===== src/rtl/servo_pwm_decoder.sv =====
`default_nettype none
// ============================================================================
//  Module   : servo_pwm_decoder
//  Purpose  : Receive side of the servo PWM link. Synchronises the PWM line,
//             measures each high pulse in clk cycles, and presents the result
//             through a valid/ack handshake. Flags overrun, width saturation
//             and line-idle timeout.
//  Ports    : I_clk        - system clock
//             I_rst_n      - synchronous active-low reset
//             I_pwm_in     - asynchronous PWM line (synchronised internally)
//             I_ack        - consumer accepts current result (when o_valid=1)
//             o_valid      - result held valid until acked
//             o_high_width - measured high time in clk cycles (saturating)
//             o_duty_code  - min(o_high_width, 7)
//             o_sat        - width counter saturated during reported pulse
//             o_overrun    - sticky: unacked result was overwritten
//             o_timeout    - line idle >= TIMEOUT cycles (level)
//             o_busy       - pulse currently being measured
//  Revision : 1.0 - initial release
// ============================================================================
module servo_pwm_decoder #(
  parameter int CNT_W   = 14,
  parameter int TIMEOUT = 10000
) (
  input  logic             I_clk,
  input  logic             I_rst_n,
  input  logic             I_pwm_in,
  input  logic             I_ack,
  output logic             o_valid,
  output logic [CNT_W-1:0] o_high_width,
  output logic [2:0]       o_duty_code,
  output logic             o_sat,
  output logic             o_overrun,
  output logic             o_timeout,
  output logic             o_busy
);

  localparam logic [CNT_W-1:0] MAX_CNT    = '1;
  localparam logic [CNT_W-1:0] MAX_CNT_M1 = MAX_CNT - CNT_W'(1);
  localparam logic [CNT_W-1:0] TO_CNT     = CNT_W'(TIMEOUT);
  localparam logic [CNT_W-1:0] TO_CNT_M1  = CNT_W'(TIMEOUT - 1);
  localparam logic [CNT_W-1:0] CODE_MAX   = CNT_W'(7);

  typedef enum logic [1:0] {
    ST_IDLE  = 2'd0,
    ST_ARMED = 2'd1,
    ST_HIGH  = 2'd2
  } state_t;

  state_t           state;
  logic             s1, s2, s3;
  logic [1:0]       primed;
  logic [CNT_W-1:0] hcnt;
  logic             sat_flag;
  logic [CNT_W-1:0] idle_cnt;

  logic rise, fall, line_edge, idle_hit;

  assign rise      = s2 & ~s3;
  assign fall      = ~s2 & s3;
  assign line_edge = rise | fall;
  // Idle counter is about to reach TIMEOUT on this edge.
  assign idle_hit  = (state != ST_IDLE) && !line_edge && (idle_cnt == TO_CNT_M1);

  always_ff @(posedge I_clk) begin
    if (!I_rst_n) begin
      s1           <= 1'b0;
      s2           <= 1'b0;
      s3           <= 1'b0;
      primed       <= 2'b00;
      state        <= ST_IDLE;
      hcnt         <= '0;
      sat_flag     <= 1'b0;
      idle_cnt     <= '0;
      o_valid      <= 1'b0;
      o_high_width <= '0;
      o_duty_code  <= 3'd0;
      o_sat        <= 1'b0;
      o_overrun    <= 1'b0;
      o_timeout    <= 1'b0;
      o_busy       <= 1'b0;
    end else begin
      s1 <= I_pwm_in;
      s2 <= s1;
      s3 <= s2;
      // s2 only reflects a real line sample two edges after reset; until then
      // IDLE must not trust it, otherwise a pulse in progress at reset would
      // look like a fresh rising edge.
      primed <= {primed[0], 1'b1};

      if (o_valid && I_ack) begin
        o_valid   <= 1'b0;
        o_overrun <= 1'b0;
      end

      if (line_edge) begin
        idle_cnt <= '0;
      end else if ((state != ST_IDLE) && (idle_cnt != TO_CNT)) begin
        idle_cnt <= idle_cnt + CNT_W'(1);
      end

      if (rise) begin
        o_timeout <= 1'b0;
      end else if (idle_hit) begin
        o_timeout <= 1'b1;
      end

      case (state)
        ST_IDLE: begin
          if (primed[1] && !s2) begin
            state <= ST_ARMED;
          end
        end

        ST_ARMED: begin
          if (rise) begin
            state    <= ST_HIGH;
            hcnt     <= CNT_W'(1);
            sat_flag <= 1'b0;
            o_busy   <= 1'b1;
          end
        end

        ST_HIGH: begin
          if (fall) begin
            // Publishing overrides any ack-driven clear above; an ack in the
            // same cycle consumed the old result, so that is not an overrun.
            state        <= ST_ARMED;
            o_busy       <= 1'b0;
            o_high_width <= hcnt;
            o_duty_code  <= (hcnt > CODE_MAX) ? 3'd7 : hcnt[2:0];
            o_sat        <= sat_flag;
            o_valid      <= 1'b1;
            if (o_valid && !I_ack) begin
              o_overrun <= 1'b1;
            end
          end else if (idle_hit) begin
            // Line stuck high: abandon the measurement.
            state  <= ST_IDLE;
            o_busy <= 1'b0;
          end else if (hcnt != MAX_CNT) begin
            hcnt <= hcnt + CNT_W'(1);
            if (hcnt == MAX_CNT_M1) begin
              sat_flag <= 1'b1;
            end
          end
        end

        default: begin
          state  <= ST_IDLE;
          o_busy <= 1'b0;
        end
      endcase
    end
  end

endmodule
`default_nettype wire


===== config.mk =====
export PLATFORM = ihp-sg13g2
export DESIGN_NAME = servo_pwm_decoder
export DESIGN_NICKNAME = d
export VERILOG_FILES = /design/src/rtl/servo_pwm_decoder.sv
export SDC_FILE = /design/constraint.sdc
export NUM_CORES = 1
export LEC_CHECK = 0
export ABC_AREA = 0
export BUFFER_PORTS_ARGS = -buffer_cell sg13g2_buf_2
export CAP_MARGIN = 20
export CORE_MARGIN = 22
export CORE_UTILIZATION = 40
export DETAILED_ROUTE_END_ITERATION = 16
export PLACE_DENSITY = 0.64
export SETUP_SLACK_MARGIN = 0.05
export SLEW_MARGIN = 20
export SYNTH_ARGS = -nofsm -noshare
export SYNTH_HDL_FRONTEND = slang
export SYNTH_SLANG_ARGS = --single-unit

===== constraint.sdc =====
create_clock -name I_clk -period 2.8 [get_ports I_clk]
set_input_delay 0.42 -clock I_clk [delete_from_list [all_inputs] [get_ports I_clk]]
set_output_delay 0.42 -clock I_clk [all_outputs]
set_load 0.02 [all_outputs]

==> reports/metrics.cfg, run 1 <==
[critical_path]
rr_endpoint=hcnt[2]
end_kind=flop
r2r_start=state[0]
crit_path_end=hcnt[2]
timing.critical_path.slowest_cell_delay_ps=470
path_max_fanout=8
cp_slowest_cell=nor4_1
crit_start=state[0]
arrival_ps=1780
startpoint_type=flop
path_cells=or2_1 -> nand3_1 -> nor4_1 -> nor4_1 -> mux2_1
rrSetupSlack_ps=1230
required_ps=3020
reg2reg_depth=5
crit_top_cell=nor4_1
critical_path_class=reg -> reg

[pwr]
vdd_drop_max_uv=2703
p_per_area_nw_per_um2=292.7
finalPower_mw=1.855
power_leakage_nw=430.0

[cts]
holdBufCountCts=0
cts_resized=0
cts_setup_buffers=0
cts-root-buf=buf_4
cts_sinks=58
clk_pin_slew_ps=30
htreeDepth=4
cts_tree=built
clock_path_buffers=2
clk_latency_ps=330
cts_inserted_buffers=17

[detailed_routing]
vias=2294
wl_metal2_mm=4.914
metal4_length_um=108
dr.pass1.iters=4
drt-wirelength-per-cell_um=20.05
ant_nets=0
drt_iter0_markers=127
drc=0
routed_wl_mm=8.483
avgViaCountPerCell=5.423
wl_metal3_mm=3.460

[global_route]
overflow=0
grt_pass1_vias=2298
antenna_found_initial=0
grt_pass1_wl_mm=13.74
grt_use_total_pct=4.844
grt_max_degree=17

[layout]
drive_gt1_share_pct=11.11
final_nets=423
final_cell_area_sq_um=6336
nFillCells=789
syn_to_final_growth_pct=20.41
post-route-util_pct=48.91
stdcell_count=423
insertedDiodeCount=0

[timing]
fmax_ghz=0.6382
rsz0062_at_grt=false
hold_slack_ps=237.4
tns_ps=0
drv_slew=0
setup_violations=0
skew_ps=3.139
period_needed_ps=1567
maxSlewHeadroom_pct=81.02
fin_ws_ps=1233
worstMarginPinSlew_ps=475.8
hold_viol_final=0
fin_crit_sh_pct=55.96
drv_fanout=1

[status]
outcome=complete, but fails checks
violations=max-fanout violations

[yosys]
synth_cells=316
avgSynthCellArea_sq_um=16.65
ys_warn_count=1
synth_comb_area_leader=simple AND/OR/NAND/NOR gates
synth_xor_area_share_pct=3.310
synth_mux_area_share_pct=3.448
ys_ff_latch=58
netlist_top_cells_area=dfrbpq_1 54%, nand2_1 6.1%, a21oi_1 5.3%
ys_seq_area_share_pct=54.00
yosys.area.top_type=dfrbpq_1
ys_types=29
synth_compound_area_share_pct=7.757
synth-simple-area-share_pct=27.86
synth_top_cell_area_share_pct=54.00
netlist_area_sq_um=5262

[floorplan]
die_x_um=158.7
die_y_um=158.7
rows=30
placeableCoreArea_sq_um=12950
io_pins=26
die_area_sq_um=25180
taps=0
start_util_pct=40.62

[place]
port_buffers=25
post-place-cells=400
place_hpwl_mm=6.383
placed_area_sq_um=5911
gp_congestion=0.4826
pre_cts_ws_ps=1245

[flow_run]
cap_violations=0

[min_path]
hold_path_class=in -> reg

[worst max-delay path, delay by kind of cell (launching register included)]
family        cells  cell delay (ps)
simple gates      4             1040
mux               1              160
flops             1              250
[logic make-up after synthesis]
logic type,count (synthesis)
and+or+nand+nor,162
DFF,58
AOI/OAI and AO/OA,44
buffers and inverters,29
xor gates and xnor gates,12
muxes,10
other,1
[power breakdown]
part	internal (mW)	total, mW	switching, mW
Clock	0.436	0.682	0.245
Combinational	0.0118	0.0399	0.0281
Sequential	1.13	1.13	0.00398
Total	1.58	1.85	0.277
[layout by cell type, fill, tap and decap left out, drive strengths merged, types with 10 or more instances in the layout]
master	netlist	final
nand2	45	45
dfrbpq	58	58
nor3	12	12
o21ai	10	10
buf	11	55
and2	16	16
inv	18	24
nand4	10	10
a21oi	31	31
mux2	10	10
nor2	35	35
nor4	12	12
tiehi	1	58
[synth_stat cells (all sizes together)]
cell type	n
or3	4
and4	2
tiehi	1
o21ai	10
a22oi	2
nor2	35
xor2	4
nand2b	6
nand2	45
nor2b	6
nand4	10
mux2	10
or2	3
a21oi	31
nand3	2
xnor2	8
inv	18
dfrbpq	58
and2	16
or4	6
nand3b	3
buf	11
nor3	12
nor4	12
a221oi	1
[worst min path at each step]
stage / from / endpoint / slack, ps / depth (start not counted)
2_1_floorplan: primed[0] / primed[1] / 250 / 1
3_3_place_gp: s1 / s2 / 250 / 1
3_5_place_dp: primed[0] / primed[1] / 250 / 1
4_1_cts: I_pwm_in / s1 / 220 / 2
5_1_grt: I_pwm_in / s1 / 210 / 2
6_report: I_pwm_in / s1 / 240 / 2
[flip-flops by register name, indices dropped and copies added, names as in the netlist]
signal / count
o_overrun: 1
o_high_width: 14
sat_flag: 1
idle_cnt: 14
o_sat: 1
s2: 1
s3: 1
o_duty_code: 3
o_timeout: 1
s1: 1
primed: 2
state: 2
hcnt: 14
o_busy: 1
o_valid: 1
[per-layer routing]
metal   GRT usage (%)  part of all wire [%]
Metal4              0                   1.3
Metal3          7.228                    41
Metal2          12.83                    58
Metal5              0                     0
[layout make-up]
class / instances / area [sq um] / share of cell area [%]
flip-flops and latches: 58 / 2841 / 44.85
multi-input cells: 228 / 2230 / 35.19
tie cells: 58 / 420.9 / 6.644
clock buffers: 17 / 391.9 / 6.186
repair buffers: 38 / 321.1 / 5.069
inverters: 18 / 97.98 / 1.546
clock inverters: 6 / 32.66 / 0.5155
No activity file was read; power rests on OpenSTA's default activity.
==> run 2: changes to the inputs <==
- ABC_AREA: 0 -> 1
- clock period: 2.8 -> 1.45 ns (I/O delays scaled with it)
==> run 2 against run 1 <==
Compared with the run above: the flow still finishes with violations (max-fanout violations); count of clock-buffer cells in the layout unchanged; synthesized cell count increased by 7.0%; area after synthesis decreased by 2.3%; first-iteration DRC count decreased by 54%; hold slack got worse by 210 ps; core utilization increased by 2.0 points.
==> reports/metrics.cfg, run 2 <==
[floorplan]
placeableCoreArea_sq_um=12420  ; -4.1%
taps=0  ; unchanged
rows=29  ; -3.3%
die_x_um=157.4  ; -0.83%
start_util_pct=41.41  ; +0.79 points
die_y_um=157.4  ; -0.83%
io_pins=26  ; unchanged
die_area_sq_um=24770  ; -1.6%

[cts]
htreeDepth=4  ; unchanged
holdBufCountCts=0  ; unchanged
clk_pin_slew_ps=30  ; about the same
cts_tree=built
cts-root-buf=buf_4
clk_latency_ps=330  ; about the same
cts_sinks=58  ; unchanged
cts_inserted_buffers=17  ; unchanged
clock_path_buffers=2  ; unchanged

[layout]
final_cell_area_sq_um=6321  ; -0.23%
insertedDiodeCount=0  ; unchanged
final_nets=458  ; +8.3%
nFillCells=756  ; -4.2%
stdcell_count=458  ; +8.3%
final_common_cell=tiehi
top_regs=hcnt (14), idle_cnt (14), o_high_width (14)
drive_gt1_share_pct=14.85  ; +3.7 points
final_cell_mix=58 x tiehi, 57 x nor2_1, 56 x dfrbpq_1
syn_to_final_growth_pct=22.94

[yosys]
synth_top_cell_area_share_pct=55.26  ; +1.3 points
yosys.area.top_type=dfrbpq_1
synth_cells=338  ; +7.0%
ys_seq_area_share_pct=55.26  ; +1.3 points
synth_mux_area_share_pct=0  ; -3.4 points
synth-simple-area-share_pct=27.52  ; -0.34 points
netlist_top_cells_area=dfrbpq_1 55%, nor2_1 8.2%, a21oi_1 6.4%
netlist_top_cells_count=58 x dfrbpq_1, 58 x nor2_1, 45 x inv_1
ys_types=23  ; -21%
synth_comb_area_leader=simple AND/OR/NAND/NOR gates
ys_ff_latch=58  ; unchanged
avgSynthCellArea_sq_um=15.21  ; -8.6%
ys_warn_count=1  ; unchanged
synth_compound_area_share_pct=10.23  ; +2.5 points
synth_xor_area_share_pct=0  ; -3.3 points
synth_ff_type=dfrbpq_1
netlist_area_sq_um=5142  ; -2.3%

[pwr]
power_leakage_nw=400.1  ; -6.9%
vdd_drop_max_uv=8493  ; +210%
p_per_area_nw_per_um2=571.4  ; +95%

[global_route]
overflow=0  ; unchanged
grt_use_total_pct=5.146  ; +0.30 points
grt_pass1_wl_mm=14.07  ; +2.4%
grt_max_degree=17  ; unchanged
antenna_found_initial=0  ; unchanged
grt_pass1_vias=2509  ; +9.2%

[critical_path]
critical_path_depth=12  ; +7
critical_path_class=reg -> reg
critical_path_buf_inv_count=1  ; +1
cp_slowest_cell=dfrbpq_2
crit_family=simple AND/OR/NAND/NOR gates
rrSetupSlack_ps=150  ; -1090 ps
arrival_ps=1520  ; -260 ps
crit_top_cell=nand2_2
required_ps=1660  ; -1360 ps
end_kind=flop
path_cells=nand3_1 -> nor2_2 -> nand2_2 -> nor2_2 -> nand3_1 -> nand2_1 -> nand2_2 -> nand2_2 -> buf_2 -> nor2b_1 -> nor2_1 -> nor2_1
startpoint_type=flop
reg2reg_depth=12  ; +7
path_max_fanout=8  ; unchanged
timing.critical_path.slowest_cell_delay_ps=210  ; -260 ps

[place]
pre_cts_ws_ps=80.72  ; -1165 ps
post-place-cells=432  ; +8.0%
placed_area_sq_um=5842  ; -1.2%
gp_congestion=0.4596  ; -4.8%
port_buffers=25  ; unchanged
place_hpwl_mm=6.569  ; +2.9%

[timing]
tns_ps=0  ; unchanged
setup_violations=0  ; unchanged
hold_slack_ps=30.25  ; -207.2 ps
fin_ws_ps=146.2  ; -1087 ps
worstMarginPinSlew_ps=353.0  ; -122.8 ps
fmax_ghz=0.7670  ; +20%
maxSlewHeadroom_pct=85.92  ; +4.9 points
rsz0062_at_grt=true
skew_ps=4.345  ; +1.207 ps
period_needed_ps=1304  ; -263.2 ps
fin_crit_sh_pct=89.92  ; +34 points
hold_viol_final=0  ; unchanged
drv_slew=0  ; unchanged
drv_fanout=1  ; unchanged

[detailed_routing]
routed_wl_mm=8.547  ; +0.75%
drt_iter0_markers=59  ; -54%
drt-wirelength-per-cell_um=18.66  ; -6.9%
dr.pass1.iters=4  ; unchanged
vias=2368  ; +3.2%
drc=0  ; unchanged
avgViaCountPerCell=5.170  ; -4.7%
ant_nets=0  ; unchanged

[status]
violations=max-fanout violations
outcome=complete, but fails checks

[flow_run]
cap_violations=0  ; unchanged

[min_path]
hold_path_class=in -> reg
whs_path_depth=1  ; -1

## run 2: per-layer routing
metal	vias up	GRT usage [%]	share of wire, %	wire, um
Metal1	1314	-	-	-
Metal2	1028	12.46	53	4551
Metal3	26	8.576	46	3903
Metal4	0	0	1.1	92
Metal5	-	0	0	0
## run 2: through the flow
step | utilization [%] | power [mW]
final | 50.91 | 3.612
after global routing | 50.91 | 3.730
after CTS | 50.47 | 3.639
after detailed placement | 47.05 | 2.321
after global placement | 47.05 | 2.319
after floorplan | - | 2.297
## run 2: worst paths after layout
check / from / to
worst max-delay path: hcnt[2] / hcnt[9]
worst min-delay path: I_rst_n / primed[0]
worst max register to register: hcnt[2] / hcnt[9]
worst min register to register: primed[0] / primed[1]
## run 2: timing repair
action                     4_1_cts  5_1_grt
resized for setup                0        8
setup buffers                    0        3
setup endpoints to repair        0       18
## run 2: kinds of logic after synthesis
group | count (synthesis)
simple gates | 166
other cells | 1
compound gates | 58
buf+inv | 55
flops | 58
## run 2: power breakdown
group | internal, mW | switching [mW]
clock | 0.841 | 0.465
sequential | 2.19 | 0.00981
combinational | 0.0305 | 0.0761
## run 2: layout make-up
class | count | area, sq um | share of cell area, %
clock inverters | 6 | 32.66 | 0.5166
clock buffers | 17 | 391.9 | 6.200
multi-input cells | 224 | 1952 | 30.88
flip-flops and latches | 58 | 2845 | 45.01
repair buffers | 48 | 415.5 | 6.573
tie cells | 58 | 420.9 | 6.659
inverters | 47 | 263.1 | 4.162
==> run 3: changes to the inputs <==
- CTS_BUF_LIST: not set -> sg13g2_buf_16
- SKIP_LAST_GASP: not set -> 1
==> run 3 against run 2 <==
Compared with the run above: the run still ends with max-fanout violations unresolved; hold slack better by 120 ps; global-route usage barely moved; sequential share of layout area down 2.5 points; core utilization increased by 3.1 points.
==> reports/metrics.cfg, run 3 (same netlist as run 2, synthesis figures left out) <==
[critical_path]
arrival_ps=1400  ; -120 ps
required_ps=1540  ; -120 ps
rr_endpoint=hcnt[9]
crit_top_cell=nand2_2
rrSetupSlack_ps=140  ; about the same
critical_path_class=reg -> reg
path_max_fanout=8  ; unchanged
end_kind=flop
startpoint_type=flop
cp_slowest_cell=dfrbpq_2
reg2reg_depth=12  ; unchanged
r2r_start=hcnt[1]
path_cells=nand3_1 -> nor2_2 -> nand2_2 -> nor2_2 -> nand3_1 -> nand2_1 -> nand2_2 -> nand2_2 -> buf_2 -> nor2b_1 -> nor2_1 -> nor2_1
timing.critical_path.slowest_cell_delay_ps=210  ; about the same
crit_path_end=hcnt[9]
crit_start=hcnt[1]

[global_route]
grt_max_degree=17  ; unchanged
antenna_found_initial=0  ; unchanged
grt_pass1_wl_mm=14.08  ; about the same
grt_pass1_vias=2510  ; +0.040%
overflow=0  ; unchanged
grt_use_total_pct=5.150  ; about the same

[flow_run]
cap_violations=0  ; unchanged

[pwr]
finalPower_mw=4.603  ; +27%
p_per_area_nw_per_um2=687.0  ; +20%
power_leakage_nw=390.1  ; -2.5%
vdd_drop_max_uv=11410  ; +34%

[floorplan]
placeableCoreArea_sq_um=12420  ; unchanged
io_pins=26  ; unchanged
die_y_um=157.4  ; unchanged
taps=0  ; unchanged
die_area_sq_um=24770  ; unchanged
die_x_um=157.4  ; unchanged
rows=29  ; unchanged
start_util_pct=41.41  ; unchanged

[detailed_routing]
drt_iter0_markers=87  ; +47%
drt-wirelength-per-cell_um=18.76  ; +0.55%
dr.pass1.iters=4  ; unchanged
wl_metal2_mm=4.632  ; +1.8%
routed_wl_mm=8.594  ; +0.55%
avgViaCountPerCell=5.103  ; -1.3%
ant_nets=0  ; unchanged
wl_metal3_mm=3.878  ; -0.64%
metal4_length_um=84  ; -8.7%
drc=0  ; unchanged
vias=2337  ; -1.3%

[layout]
drive_gt1_share_pct=14.85  ; unchanged
final_common_cell=tiehi
final_nets=458  ; unchanged
syn_to_final_growth_pct=30.31
final_cell_mix=58 x tiehi, 57 x nor2_1, 56 x dfrbpq_1
insertedDiodeCount=0  ; unchanged
top_regs=hcnt (14), idle_cnt (14), o_high_width (14)

[timing]
tns_ps=0  ; unchanged
period_needed_ps=1312  ; +8.350 ps
fin_crit_sh_pct=90.49  ; +0.58 points
hold_viol_final=0  ; unchanged
setup_violations=0  ; unchanged
rsz0062_at_grt=true
drv_fanout=1  ; unchanged
drv_slew=0  ; unchanged
skew_ps=8.418  ; +4.073 ps
fmax_ghz=0.7621  ; -0.64%
maxSlewHeadroom_pct=85.84  ; about the same
worstMarginPinSlew_ps=355.0  ; +1.954 ps

[cts]
clk_latency_ps=210  ; -120 ps
cts_inserted_buffers=17  ; unchanged
cts_sinks=58  ; unchanged
cts_tree=built
cts-root-buf=buf_16
clk_pin_slew_ps=20  ; about the same
htreeDepth=4  ; unchanged
clock_path_buffers=2  ; unchanged

[min_path]
hold_path_class=in -> reg

[status]
outcome=complete, but fails checks
violations=max-fanout violations

[place]
port_buffers=25  ; unchanged
gp_congestion=0.4596  ; unchanged
place_hpwl_mm=6.569  ; unchanged

-- run 3: area by class of cell --
class | instances | area (sq um)
Fill cell | 719 | 5717
Sequential cell | 58 | 2845
Multi-Input combinational cell | 224 | 1952
Clock buffer | 17 | 771.1
Tie cell | 58 | 420.9
Timing Repair Buffer | 48 | 415.5
Inverter | 47 | 263.1
Clock inverter | 6 | 32.66
-- run 3: layer usage --
layer / global-route usage, % / vias up / part of all wire, %
Metal3: 8.518 / 23 / 45
Metal5: 0 / - / 0
Metal1: - / 1315 / -
Metal2: 12.55 / 999 / 54
Metal4: 0 / 0 / 0.98
-- run 3: metrics by stage --
stage,setup WS [ps],util [%],cell area (sq um),hold slack [ps],instances
after detailed placement,80.72,47.05,5842,244.8,432
after floorplan,243.9,-,5556,241.2,395
after global placement,115.2,47.05,5842,245.0,432
after CTS,53.07,53.52,6646,150.1,455
final,137.8,53.96,6701,154.6,458
after global routing,20.80,53.96,6701,147.8,458
-- run 3: repair_timing --
| item | 4_1_cts | 5_1_grt |
|---|---|---|
| setup endpoints to repair | 0 | 18 |
| setup buffers | 0 | 3 |
| resized for setup | 0 | 8 |
| hold buffers | 0 | 0 |
-- run 3: worst min path at each step --
stage,start,end,slack [ps],cells after the start
2_1_floorplan,primed[0],primed[1],240,2
3_3_place_gp,primed[0],primed[1],240,2
3_5_place_dp,primed[0],primed[1],240,2
4_1_cts,I_rst_n,primed[0],150,1
5_1_grt,I_rst_n,primed[0],150,1
6_report,I_rst_n,primed[0],150,1
-- run 3: report_power, final --
part           total, mW  internal (mW)  switching, mW
Combinational      0.107         0.0305         0.0763
Clock               2.29           1.70          0.593
Sequential          2.20           2.19        0.00987
Total               4.60           3.92          0.680
-- run 3: critical path: cells and delay by family, from the launching register on --
family	cells	cell delay [ps]
buffers and inverters	1	140
flip-flops	1	210
AND/OR/NAND/NOR	11	850
